[src/rtl/clock_pkg.sv]
`default_nettype none
// +----------------------------------------------------------------------+
// | Module : clock_pkg                                                   |
// | Brief  : Shared definitions for the digital-clock set controller:    |
// |          mode encoding, BCD wrap constants, blink mask bit           |
// |          positions and the mode-advance helper.                      |
// | Ports  : none (package)                                              |
// | Rev    : 1.0  initial release                                        |
// +----------------------------------------------------------------------+
package clock_pkg;

  // Mode encoding is visible on the mode output, so values are fixed.
  typedef enum logic [1:0] {
    MODE_RUN      = 2'd0,
    MODE_SET_HOUR = 2'd1,
    MODE_SET_MIN  = 2'd2,
    MODE_SET_SEC  = 2'd3
  } mode_e;

  localparam logic [7:0] c_bcd_00 = 8'h00;
  localparam logic [7:0] c_bcd_59 = 8'h59;
  localparam logic [7:0] c_bcd_23 = 8'h23;

  // Bit positions inside blink = {hour, min, sec}.
  localparam int c_blink_hour = 2;
  localparam int c_blink_min  = 1;
  localparam int c_blink_sec  = 0;

  // RUN -> SET_HOUR -> SET_MIN -> SET_SEC -> RUN
  function automatic mode_e next_mode(input mode_e m);
    case (m)
      MODE_RUN:      next_mode = MODE_SET_HOUR;
      MODE_SET_HOUR: next_mode = MODE_SET_MIN;
      MODE_SET_MIN:  next_mode = MODE_SET_SEC;
      default:       next_mode = MODE_RUN;
    endcase
  endfunction

endpackage
`default_nettype wire

[src/rtl/bcd_inc_wrap.sv]
`default_nettype none
// +----------------------------------------------------------------------+
// | Module : bcd_inc_wrap                                                |
// | Brief  : Combinational two-digit BCD +1 that wraps to 00 when the    |
// |          input equals the supplied maximum.                          |
// | Ports  : val     [7:0] in  BCD value to increment                    |
// |          max_val [7:0] in  BCD value at which the result wraps to 00 |
// |          result  [7:0] out incremented / wrapped BCD value           |
// | Rev    : 1.0  initial release                                        |
// +----------------------------------------------------------------------+
module bcd_inc_wrap
  import clock_pkg::*;
(
  input  logic [7:0] val,
  input  logic [7:0] max_val,
  output logic [7:0] result
);

  always_comb begin
    result = val;
    if (val == max_val) begin
      result = c_bcd_00;
    end else if (val[3:0] >= 4'd9) begin
      // Low digit rolls over and carries into the tens digit.
      result = {val[7:4] + 4'd1, 4'h0};
    end else begin
      result = {val[7:4], val[3:0] + 4'd1};
    end
  end

endmodule
`default_nettype wire

[src/rtl/clock_set_controller.sv]
`default_nettype none
// +----------------------------------------------------------------------+
// | Module : clock_set_controller                                        |
// | Brief  : Sequencing controller for the BCD hh:mm:ss counter chain.   |
// |          Counts time on the 1 Hz tick in RUN, and in the set modes   |
// |          loads the selected field with its BCD increment on btn_inc. |
// |          Also produces the display blink mask.                       |
// | Ports  : CP        in   clock (posedge)                              |
// |          CR        in   asynchronous active-low reset                |
// |          tick      in   1 Hz single-cycle enable                     |
// |          btn_mode  in   advance mode pulse                           |
// |          btn_inc   in   increment selected field pulse               |
// |          hh/mm/ss  in   current time, BCD [7:0] each                 |
// |          sec_en/min_en/hour_en  out  stage count enables             |
// |          ld_sec/ld_min/ld_hour  out  stage synchronous load strobes  |
// |          ld_data   out  BCD load value [7:0]                         |
// |          mode      out  0=RUN 1=SET_HOUR 2=SET_MIN 3=SET_SEC         |
// |          blink     out  blank mask {hour,min,sec}                    |
// | Rev    : 1.0  initial release                                        |
// +----------------------------------------------------------------------+
module clock_set_controller
  import clock_pkg::*;
#(
  parameter logic [7:0] HOUR_MAX = c_bcd_23,
  parameter logic [7:0] MIN_MAX  = c_bcd_59
) (
  input  logic       CP,
  input  logic       CR,
  input  logic       tick,
  input  logic       btn_mode,
  input  logic       btn_inc,
  input  logic [7:0] hh,
  input  logic [7:0] mm,
  input  logic [7:0] ss,
  output logic       sec_en,
  output logic       min_en,
  output logic       hour_en,
  output logic       ld_sec,
  output logic       ld_min,
  output logic       ld_hour,
  output logic [7:0] ld_data,
  output logic [1:0] mode,
  output logic [2:0] blink
);

  mode_e      r_state;
  mode_e      w_state_nxt;
  logic       r_phase;
  logic       w_phase_nxt;

  logic       w_sec_en, w_min_en, w_hour_en;
  logic       w_ld_sec, w_ld_min, w_ld_hour;
  logic [7:0] w_ld_data;
  logic [2:0] w_blink;

  logic [7:0] w_field;
  logic [7:0] w_field_max;
  logic [7:0] w_field_inc;

  logic       w_sec_at_max, w_min_at_max, w_hour_at_max;

  assign w_sec_at_max  = (ss == MIN_MAX);
  assign w_min_at_max  = (mm == MIN_MAX);
  assign w_hour_at_max = (hh == HOUR_MAX);

  // Field under edit; the RUN arm is a don't-care since no load uses it.
  always_comb begin
    w_field     = ss;
    w_field_max = MIN_MAX;
    case (r_state)
      MODE_SET_HOUR: begin
        w_field     = hh;
        w_field_max = HOUR_MAX;
      end
      MODE_SET_MIN:  w_field = mm;
      default:       w_field = ss;
    endcase
  end

  bcd_inc_wrap u_inc (
    .val     (w_field),
    .max_val (w_field_max),
    .result  (w_field_inc)
  );

  // State register
  always_ff @(posedge CP or negedge CR) begin
    if (!CR) begin
      r_state <= MODE_RUN;
      r_phase <= 1'b0;
    end else begin
      r_state <= w_state_nxt;
      r_phase <= w_phase_nxt;
    end
  end

  // Next state and next output values
  always_comb begin
    w_state_nxt = r_state;
    w_phase_nxt = r_phase ^ tick;  // phase follows every tick, in any mode
    w_sec_en    = 1'b0;
    w_min_en    = 1'b0;
    w_hour_en   = 1'b0;
    w_ld_sec    = 1'b0;
    w_ld_min    = 1'b0;
    w_ld_hour   = 1'b0;
    w_ld_data   = c_bcd_00;
    w_blink     = 3'b000;

    if (btn_mode) begin
      // Mode change takes priority; a coincident tick or increment is dropped.
      w_state_nxt = next_mode(r_state);
    end else if (r_state == MODE_RUN) begin
      if (tick) begin
        w_sec_en = 1'b1;
        if (w_sec_at_max) begin
          w_ld_sec = 1'b1;
          if (w_min_at_max) begin
            w_ld_min = 1'b1;
            if (w_hour_at_max) w_ld_hour = 1'b1;
            else               w_hour_en = 1'b1;
          end else begin
            w_min_en = 1'b1;
          end
        end
      end
    end else if (btn_inc) begin
      w_ld_data = w_field_inc;
      case (r_state)
        MODE_SET_HOUR: w_ld_hour = 1'b1;
        MODE_SET_MIN:  w_ld_min  = 1'b1;
        default:       w_ld_sec  = 1'b1;
      endcase
    end

    // Mask is computed from the values the registers take next, so a new
    // field picks up the phase on the cycle the mode output changes.
    case (w_state_nxt)
      MODE_SET_HOUR: w_blink[c_blink_hour] = w_phase_nxt;
      MODE_SET_MIN:  w_blink[c_blink_min]  = w_phase_nxt;
      MODE_SET_SEC:  w_blink[c_blink_sec]  = w_phase_nxt;
      default:       w_blink               = 3'b000;
    endcase
  end

  // Output registers
  always_ff @(posedge CP or negedge CR) begin
    if (!CR) begin
      sec_en  <= 1'b0;
      min_en  <= 1'b0;
      hour_en <= 1'b0;
      ld_sec  <= 1'b0;
      ld_min  <= 1'b0;
      ld_hour <= 1'b0;
      ld_data <= c_bcd_00;
      blink   <= 3'b000;
    end else begin
      sec_en  <= w_sec_en;
      min_en  <= w_min_en;
      hour_en <= w_hour_en;
      ld_sec  <= w_ld_sec;
      ld_min  <= w_ld_min;
      ld_hour <= w_ld_hour;
      ld_data <= w_ld_data;
      blink   <= w_blink;
    end
  end

  assign mode = r_state;

endmodule
`default_nettype wire

[config.mk]
export PLATFORM = ihp-sg13g2
export DESIGN_NAME = clock_set_controller
export DESIGN_NICKNAME = d
export VERILOG_FILES = /design/src/rtl/clock_pkg.sv /design/src/rtl/bcd_inc_wrap.sv /design/src/rtl/clock_set_controller.sv
export SDC_FILE = /design/constraint.sdc
export NUM_CORES = 1
export LEC_CHECK = 0
export BUFFER_PORTS_ARGS = -buffer_cell sg13g2_buf_2
export CORE_AREA = 17 17 86 89
export CTS_BUF_LIST = sg13g2_buf_8
export DETAILED_ROUTE_END_ITERATION = 8
export DIE_AREA = 0 0 103 106
export PLACE_DENSITY_LB_ADDON = 0.08
export SYNTH_ARGS = -nofsm -noshare
export SYNTH_HDL_FRONTEND = slang
export SYNTH_HIERARCHICAL = 1
export SYNTH_SLANG_ARGS = --single-unit
[constraint.sdc]
create_clock -name CP -period 2.3 [get_ports CP]
set_clock_uncertainty 0.2 [all_clocks]
set_input_delay 0.345 -clock CP [delete_from_list [all_inputs] [get_ports CP]]
set_output_delay 0.345 -clock CP [all_outputs]
set_load 0.02 [all_outputs]
# Word-level counts from Yosys, hierarchy flattened
# Index checks and enable logic that the tools add are counted.
dict set report word_totals {
  register_bits 20
  output_inout_bits 19
  input_bits 29
}
dict set report op_classes {
  mux 47
  n_reduce_logical 2
  eq_ne 9
  add_sub_neg 2
  n_lt_le_gt_ge 1
  bitwise_logic 1
}
# op n
set ops {}
lappend ops {{2-to-1 mux 8 bit} 5}
lappend ops {{2-to-1 mux 1 bit} 38}
lappend ops {{== test 8 x 7 -> 1 bit, second input constant} 2}
lappend ops {{case mux 8 bit (2 select lines)} 1}
lappend ops {{adder 4 x 1 -> 4 bit, second input constant} 2}
lappend ops {{== test 8 x 6 -> 1 bit, second input constant} 1}
lappend ops {{== test 8 x 7 -> 1 bit} 1}
lappend ops {{2-to-1 mux 7 bit} 1}
lappend ops {{== test 2 bit, second input constant} 3}
lappend ops {{case mux 2 bit (3 select lines)} 1}
lappend ops {{== test 2 x 1 -> 1 bit, second input constant} 2}
lappend ops {{greater-or-equal comparator 4 bit, second input constant} 1}
lappend ops {{zero test 2 bit} 1}
lappend ops {{2-to-1 mux 2 bit} 1}
lappend ops {{OR reduction 2 bit} 1}
lappend ops {{bitwise XOR 1 bit} 1}

# Logic depth before layout (Yosys ltp)
# Gate-level depths: netlist of run 1.
dict set report logic_depth {
  word_depth 8
  ltp_mapped 10
}

# By module
# Netlist of run 1, hierarchy kept.
# module cells_per_inst instances area_each_um2
set modules_own_cells {}
lappend modules_own_cells {clock_set_controller 120 1 1925.1}
lappend modules_own_cells {bcd_inc_wrap 40 1 487.9}

# Worst setup path after synthesis of run 1
# Ideal clock, no wire load.
dict set report synth_timing {
  path_type {register to register}
  from {register r_state[0], in the netlist mode[0]}
  to {register ld_data[0]}
  setup_slack_ps 512
  stages_incl_launch_ff 11
  setup_ps 117
  required_time_ps 1983
  arrival_ps 1471
  cell_sequence {dfrbpq_1 > buf_8 > buf_2 > nand2_1 > o21ai_1 > nor2_1 > a21oi_1 > xor2_1 > nor4_2 > a221oi_1 > and2_1}
}
dict set report synth_via {
  elab_chain_len 8
}
# item line_no
set synth_lines {}
lappend synth_lines {{start: declaration} clock_set_controller.sv:46} ;# mode_e r_state;
lappend synth_lines {{start signal: assignment} clock_set_controller.sv:92} ;# r_state <= w_state_nxt;
lappend synth_lines {{== test 2 bit / == test 2 x 1 -> 1 bit (equally long branches)} clock_set_controller.sv:70} ;# case (r_state)
lappend synth_lines {{case mux 8 bit (2 select lines) *} clock_set_controller.sv:70}
lappend synth_lines {{net w_field[0]} clock_set_controller.sv:56} ;# logic [7:0] w_field;
lappend synth_lines {{adder 4 x 1 -> 4 bit / greater-or-equal comparator 4 bit (equally long branches)} {bcd_inc_wrap.sv:27, bcd_inc_wrap.sv:23}}
lappend synth_lines {{2-to-1 mux 8 bit} bcd_inc_wrap.sv:23} ;# end else if (val[3:0] >= 4'd9) begin
lappend synth_lines {{2-to-1 mux 8 bit *} bcd_inc_wrap.sv:21} ;# if (val == max_val) begin
lappend synth_lines {{net w_field_inc[0]} clock_set_controller.sv:58} ;# logic [7:0] w_field_inc;
lappend synth_lines {{2-to-1 mux 8 bit *} clock_set_controller.sv:127} ;# end else if (btn_inc) begin
lappend synth_lines {{2-to-1 mux 8 bit *} clock_set_controller.sv:113} ;# end else if (r_state == MODE_RUN) begin
lappend synth_lines {{2-to-1 mux 8 bit *} clock_set_controller.sv:110} ;# if (btn_mode) begin
lappend synth_lines {{net w_ld_data[0]} clock_set_controller.sv:53} ;# logic [7:0] w_ld_data;
lappend synth_lines {{end signal: assignment} clock_set_controller.sv:164} ;# ld_data <= w_ld_data;
lappend synth_lines {{end: declaration} clock_set_controller.sv:41} ;# output logic [7:0] ld_data,
# The timed path passes the listed nets; every way through them passes the cells marked *.

# Final worst setup path of run 1
dict set report layout_timing {
  from {register r_state[0], in the netlist mode[0]}
  to {register ld_data[5]}
}
dict set report layout_via {
  elab_chain_len 8
}
# item line_no
set layout_lines {}
lappend layout_lines {{== test 2 bit / == test 2 x 1 -> 1 bit (equally long branches)} clock_set_controller.sv:70}
lappend layout_lines {{case mux 8 bit (2 select lines) *} clock_set_controller.sv:70}
lappend layout_lines {{net w_field[4]} clock_set_controller.sv:56}
lappend layout_lines {{adder 4 x 1 -> 4 bit} bcd_inc_wrap.sv:25} ;# result = {val[7:4] + 4'd1, 4'h0};
lappend layout_lines {{2-to-1 mux 8 bit} bcd_inc_wrap.sv:23}
lappend layout_lines {{2-to-1 mux 8 bit *} bcd_inc_wrap.sv:21}
lappend layout_lines {{net w_field_inc[5]} clock_set_controller.sv:58}
lappend layout_lines {{2-to-1 mux 8 bit *} clock_set_controller.sv:127}
lappend layout_lines {{2-to-1 mux 8 bit *} clock_set_controller.sv:113}
lappend layout_lines {{2-to-1 mux 8 bit *} clock_set_controller.sv:110}
lappend layout_lines {{net w_ld_data[5]} clock_set_controller.sv:53}
# Marks and branches as above.

==> results.py, run 1 <==
metrics = {
    "critical_path": {
        "r2r_start": "mode[0]",
        "crit_path_start_kind": "flip-flop",
        "path_max_fanout": 8,
        "critPathRequiredTime_ns": 2.12,
        "worstPathCellList": "buf_1, buf_1, o21ai_1, a21oi_1, xor2_1, nor4_2, a22oi_1, and2_1",
        "critPathTopFamily": "compound AO/OA/AOI/OAI gates",
        "reg2regPathDepth": 8,
        "crit_arrival_ns": 1.78,
        "crit_start": "mode[0]",
        "ff2ff_setup_slack_ns": 0.34,
        "cp-end-kind": "flip-flop",
        "critPathKind": "reg -> reg",
        "path_depth": 8,
        "cp_slowest_cell": "nor4_2",
        "cpPeakStageDelay_ns": 0.34,
        "cp_common_cell": "buf_1",
        "path_buf_inv": 2,
        "r2r-end": "ld_data[5]",
        "crit_end": "ld_data[5]",
    },
    "synthesis": {
        "ys_types": 28,
        "synthTopCellsByCount": "dfrbpq_1, o21ai_1, nand2_1, nor2_1, xor2_1",
        "seq_area_frac_synth": 0.406,
        "synth_ff_type": "dfrbpq_1",
        "yosysMostFrequentCell": "dfrbpq_1",
        "synth.avg_cell_area_um2": 15.1,
        "synth_warnings": 4,
        "syn-instance-count": 160,
        "muxShareOfSynthArea": 0.0451,
        "synth_compound_area_frac": 0.132,
        "synth_top_area_frac": 0.406,
        "synth_xor_area_frac": 0.0722,
        "synth_area_um2": 2410,
        "synth_simple_gate_area_frac": 0.280,
        "post-synth-top-area-cell": "dfrbpq_1",
        "ys_ff_latch": 20,
        "synth.area.top_cells": "dfrbpq_1, xor2_1, o21ai_1",
        "synth_comb_area_leader": "simple AND/OR/NAND/NOR gates",
    },
    "floorplan": {
        "initial_core_util": 0.517,
        "io_pins": 48,
        "die_y_um": 106,
        "core-area_um2": 4670,
        "taps": 0,
        "die-width_um": 103,
        "rows": 18,
        "dieArea_um2": 10900,
    },
    "power": {
        "p_seq_frac": 0.381,
        "pwr-share-clk": 0.147,
        "power_uw": 1650,
        "powerDensity_nw_per_um2": 556,
        "sw_frac_of_total": 0.353,
        "comb_power_share": 0.472,
        "p_leak_uw": 0.122,
        "intPower_uw": 1070,
        "p_sw_uw": 582,
        "ir_drop_uv": 4410,
    },
    "clocking": {
        "cts_hold_buf": 0,
        "cts_tree": "built",
        "cts_sinks": 20,
        "numCtsBuffers": 5,
        "ctsLongestPathBuffers": 2,
        "cts_max_level": 2,
        "cts_setup_buffers": 0,
        "root_buffer": "buf_8",
        "clkSlewWorstSetupHoldPaths_ns": 0.03,
        "ctsResizeCount": 0,
        "clkLatencyLatePin_ns": 0.14,
    },
    "placement": {
        "dp_hpwl_mm": 3.86,
        "placed_cell_area_um2": 2850,
        "dp_cells": 213,
        "gp_congestion": 0.531,
        "io_buffers": 47,
    },
    "routing": {
        "metal4WireLength_um": 44,
        "wl_metal2_mm": 2.52,
        "detail-route-antenna-nets": 0,
        "drt-initial-drc-count": 62,
        "vias": 1238,
        "drc": 0,
        "wl_metal3_mm": 2.12,
        "wl_per_cell_um": 21.5,
        "via_per_inst": 5.68,
        "wirelength_mm": 4.68,
        "first_pass_iters": 4,
    },
    "layout": {
        "fin_area_um2": 2970,
        "layout.cells.non_filler": 218,
        "drive_gt1_frac": 0.266,
        "nets": 249,
        "syn2layout_area_growth_pct": 22.9,
        "antennaDiodeCount": 0,
    },
    "global_routing": {
        "grt_pass1_wl_mm": 7.60,
        "grt_pass1_vias": 1301,
        "antenna_found_initial": 0,
        "grt_max_degree": 9,
        "grt_overflow_total": 0,
        "gr-usage-all-layers": 0.0641,
    },
    "sta": {
        "drv_fanout": 0,
        "worst_pin_slew_ns": 0.345,
        "slew_headroom": 0.863,
        "post-route-period-util": 0.852,
        "finalSetupTns_ns": 0,
        "fin_crit_ns": 1.96,
        "max_freq_mhz": 510,
        "slew_violations": 0,
        "hold_viol_final": 0,
        "hold_ws_ns": 0.111,
        "setup_viol": 0,
        "rsz0062_at_grt": "false",
    },
    "min_path": {
        "hp-class": "reg -> reg",
    },
    "status": {
        "status": "finished, final reports clean",
    },
    "flow_run": {
        "drv_cap": 0,
    },
}
## cells by family after synthesis
family                    after synthesis
and+or+nand+nor                        70
AOI/OAI and AO/OA                      33
DFF                                    20
buffers and inverters                  17
xor gates and xnor gates               12
muxes                                   6
other                                   2
## how the worst min path moves through the flow
stage | from | to | slack (ns) | cells after the start
floorplan | r_phase | r_phase | 0.08 | 1
global placement | r_phase | r_phase | 0.09 | 1
detailed placement | r_phase | r_phase | 0.10 | 1
CTS | r_phase | r_phase | 0.11 | 1
global route | r_phase | r_phase | 0.13 | 1
finish | r_phase | r_phase | 0.11 | 1
## routing by layer
metal	track usage	share of wire	up-vias
Metal3	0.0973	0.45	18
Metal4	0	0.0094	0
Metal1	-	-	677
Metal5	0	0	-
Metal2	0.170	0.54	543
## placed cells by master (no fill, tap or decap), types with 5 or more instances in the layout
cell type	instances
xor2_1	12
buf_2	47
buf_8	5
o21ai_1	17
inv_1	10
mux2_1	6
dfrbpq_1	20
nand2_1	15
a22oi_1	5
nor2_1	12
a21oi_1	9
nand2b_1	9
and2_1	8
buf_1	12
## per-stage QoR
stage	util	setup WS, ns
global placement	0.610	0.444
CTS	0.635	0.344
floorplan	-	0.512
detailed placement	0.610	0.370
global route	0.635	0.150
finish	0.635	0.340
## area by class of cell
class                      instances  area (µm²)
clock buffer                       5         118
inverter                          10        54.4
tie                                3        21.8
sequential                        20         980
timing repair buffer              59         513
multi-input combinational        121        1280
fill                             255        1700
## worst reg2reg max path, delay by kind of cell (launching register included)
| kind | cells | stage delay (ns) |
|---|---|---|
| AOI/OAI and AO/OA | 3 | 0.49 |
| xor gates and xnor gates | 1 | 0.15 |
| buffers and inverters | 2 | 0.34 |
| DFF | 1 | 0.23 |
| and+or+nand+nor | 2 | 0.44 |
## sequential cells by signal (all words and copies together) (netlist names)
| name | count |
|---|---|
| ld_sec | 1 |
| min_en | 1 |
| hour_en | 1 |
| mode | 2 |
| blink | 3 |
| r_phase | 1 |
| ld_min | 1 |
| sec_en | 1 |
| ld_data | 8 |
| ld_hour | 1 |
## power groups by stage
stage               Sequential [µW]  Clock, µW  Combinational [µW]
detailed placement              633          0                 776
floorplan                       672          0                 567
global route                    636        262                 874
global placement                633          0                 762
CTS                             630        248                 780
finish                          629        243                 779
Note: power is estimated with default switching activity, not from simulation.
==> inputs of run 2 (changes only) <==
clock period = 2.15 ns   (was 2.3 ns; I/O delays follow)
==> results.py, run 2 (synthesis results as in run 1) <==
metrics = {
    "global_routing": {
        "gr-usage-metal4": 0,
        "grt_pass1_vias": 1257,
        "grt_max_degree": 9,
        "gr-usage-all-layers": 0.0653,
        "grt_pass1_wl_mm": 7.73,
        "antenna_found_initial": 0,
        "top_usage_layer": "Metal2",
        "grt_overflow_total": 0,
        "grt_util_metal2": 0.171,
        "grt_use_metal3": 0.101,
    },
    "clocking": {
        "cts_tree": "built",
        "root_buffer": "buf_8",
        "ctsResizeCount": 0,
        "cts_setup_buffers": 0,
        "clkSlewWorstSetupHoldPaths_ns": 0.03,
        "cts_max_level": 2,
        "numCtsBuffers": 5,
        "clkLatencyLatePin_ns": 0.14,
        "ctsLongestPathBuffers": 2,
        "cts_sinks": 20,
        "cts_hold_buf": 0,
    },
    "layout": {
        "fillers": 254,
        "multi_input_area_um2": 1280,
        "nets": 251,
        "drive_gt1_frac": 0.268,
        "top_register": "ld_data",
        "register_area_um2": 980,
        "mostFrequentLayoutCells": "buf_2, dfrbpq_1, o21ai_1, nand2_1, buf_1",
        "antennaDiodeCount": 0,
        "largest_reg_flops": 8,
        "syn2layout_area_growth_pct": 23.6,
        "layout_commonest_cell": "buf_2",
    },
    "power": {
        "comb_power_share": 0.479,
        "powerDensity_nw_per_um2": 597,
        "p_leak_uw": 0.122,
        "ir_drop_uv": 4600,
        "sw_frac_of_total": 0.353,
        "p_sw_uw": 628,
        "pwr-share-clk": 0.146,
        "intPower_uw": 1150,
        "p_seq_frac": 0.375,
        "power_uw": 1780,
    },
    "sta": {
        "max_freq_mhz": 543,
        "setup_ws_ns": 0.307,
        "post-route-period-util": 0.857,
        "setup_viol": 0,
        "finalSetupTns_ns": 0,
        "fin_crit_ns": 1.84,
        "hold_ws_ns": 0.102,
        "worst_pin_slew_ns": 0.325,
        "slew_headroom": 0.871,
        "hold_viol_final": 0,
        "drv_fanout": 0,
        "slew_violations": 0,
        "rsz0062_at_grt": "false",
    },
    "placement": {
        "gp_congestion": 0.530,
        "io_buffers": 47,
        "place_ws_ns": 0.315,
        "dp_hpwl_mm": 4.02,
    },
    "critical_path": {
        "critPathKind": "reg -> reg",
        "r2r-end": "ld_data[0]",
        "reg2regPathDepth": 8,
        "crit_arrival_ns": 1.67,
        "ff2ff_setup_slack_ns": 0.31,
        "crit_path_start_kind": "flip-flop",
        "r2r_start": "mode[0]",
        "crit_start": "mode[0]",
        "path_max_fanout": 8,
        "cp-end-kind": "flip-flop",
        "critPathRequiredTime_ns": 1.97,
        "crit_end": "ld_data[0]",
    },
    "routing": {
        "wl_metal2_mm": 2.55,
        "first_pass_iters": 4,
        "detail-route-antenna-nets": 0,
        "metal4WireLength_um": 102,
        "wirelength_mm": 4.80,
        "via_per_inst": 5.58,
        "drc": 0,
        "wl_per_cell_um": 21.8,
        "drt-initial-drc-count": 77,
        "vias": 1228,
        "wl_metal3_mm": 2.15,
    },
    "floorplan": {
        "core-area_um2": 4670,
        "dieArea_um2": 10900,
        "initial_core_util": 0.517,
        "die-width_um": 103,
        "taps": 0,
        "io_pins": 48,
        "die_y_um": 106,
        "rows": 18,
    },
    "status": {
        "status": "finished, final reports clean",
    },
    "min_path": {
        "hp-class": "reg -> reg",
    },
    "flow_run": {
        "drv_cap": 0,
    },
}
run 2: cell types whose count changed in the layout (fill, tap and decap cells not counted), sizes merged:
cell  delta
buf      +2
run 2: power by group through the flow:
stage | registers, µW | clock network (µW) | logic, µW
after floorplan | 719 | 0 | 607
after global placement | 671 | 0 | 828
after detailed placement | 672 | 0 | 849
after CTS | 668 | 266 | 853
after global routing | 673 | 280 | 956
final | 667 | 259 | 853
run 2: layout make-up:
class / instances / share of cell area
Timing Repair Buffer: 61 / 0.178
Tie cell: 3 / 0.00730
Multi-Input combinational cell: 121 / 0.429
Sequential cell: 20 / 0.328
Inverter: 10 / 0.0182
Clock buffer: 5 / 0.0395
run 2: worst min path at each step:
stage | startpoint | to | slack (ns) | depth (start not counted)
after floorplan | r_phase | r_phase | 0.08 | 1
after global placement | r_phase | r_phase | 0.09 | 1
after detailed placement | r_phase | r_phase | 0.1 | 1
after CTS | r_phase | r_phase | 0.11 | 1
after global routing | r_phase | r_phase | 0.12 | 1
final | r_phase | r_phase | 0.10 | 1
run 2: through the flow:
stage                     std cells  cell area [µm²]  utilization
after global routing            220             2980        0.639
after detailed placement        215             2860        0.613
after global placement          215             2860        0.613
after floorplan                 161             2420            -
after CTS                       220             2980        0.639
final                           220             2980        0.639
run 2: per-layer routing:
metal,share of wire,vias up
Metal2,0.53,526
Metal4,0.021,0
Metal5,0,-
Metal3,0.45,22
Metal1,-,680
run 2: critical path: stages, from the launching register on:
cell and delay [ns]:
dfrbpq_1 0.20, buf_1 0.16, mux2_1 0.14, nor2_1 0.03
a21oi_1 0.27, xor2_1 0.16, nor4_2 0.31, a221oi_1 0.16
and2_1 0.10
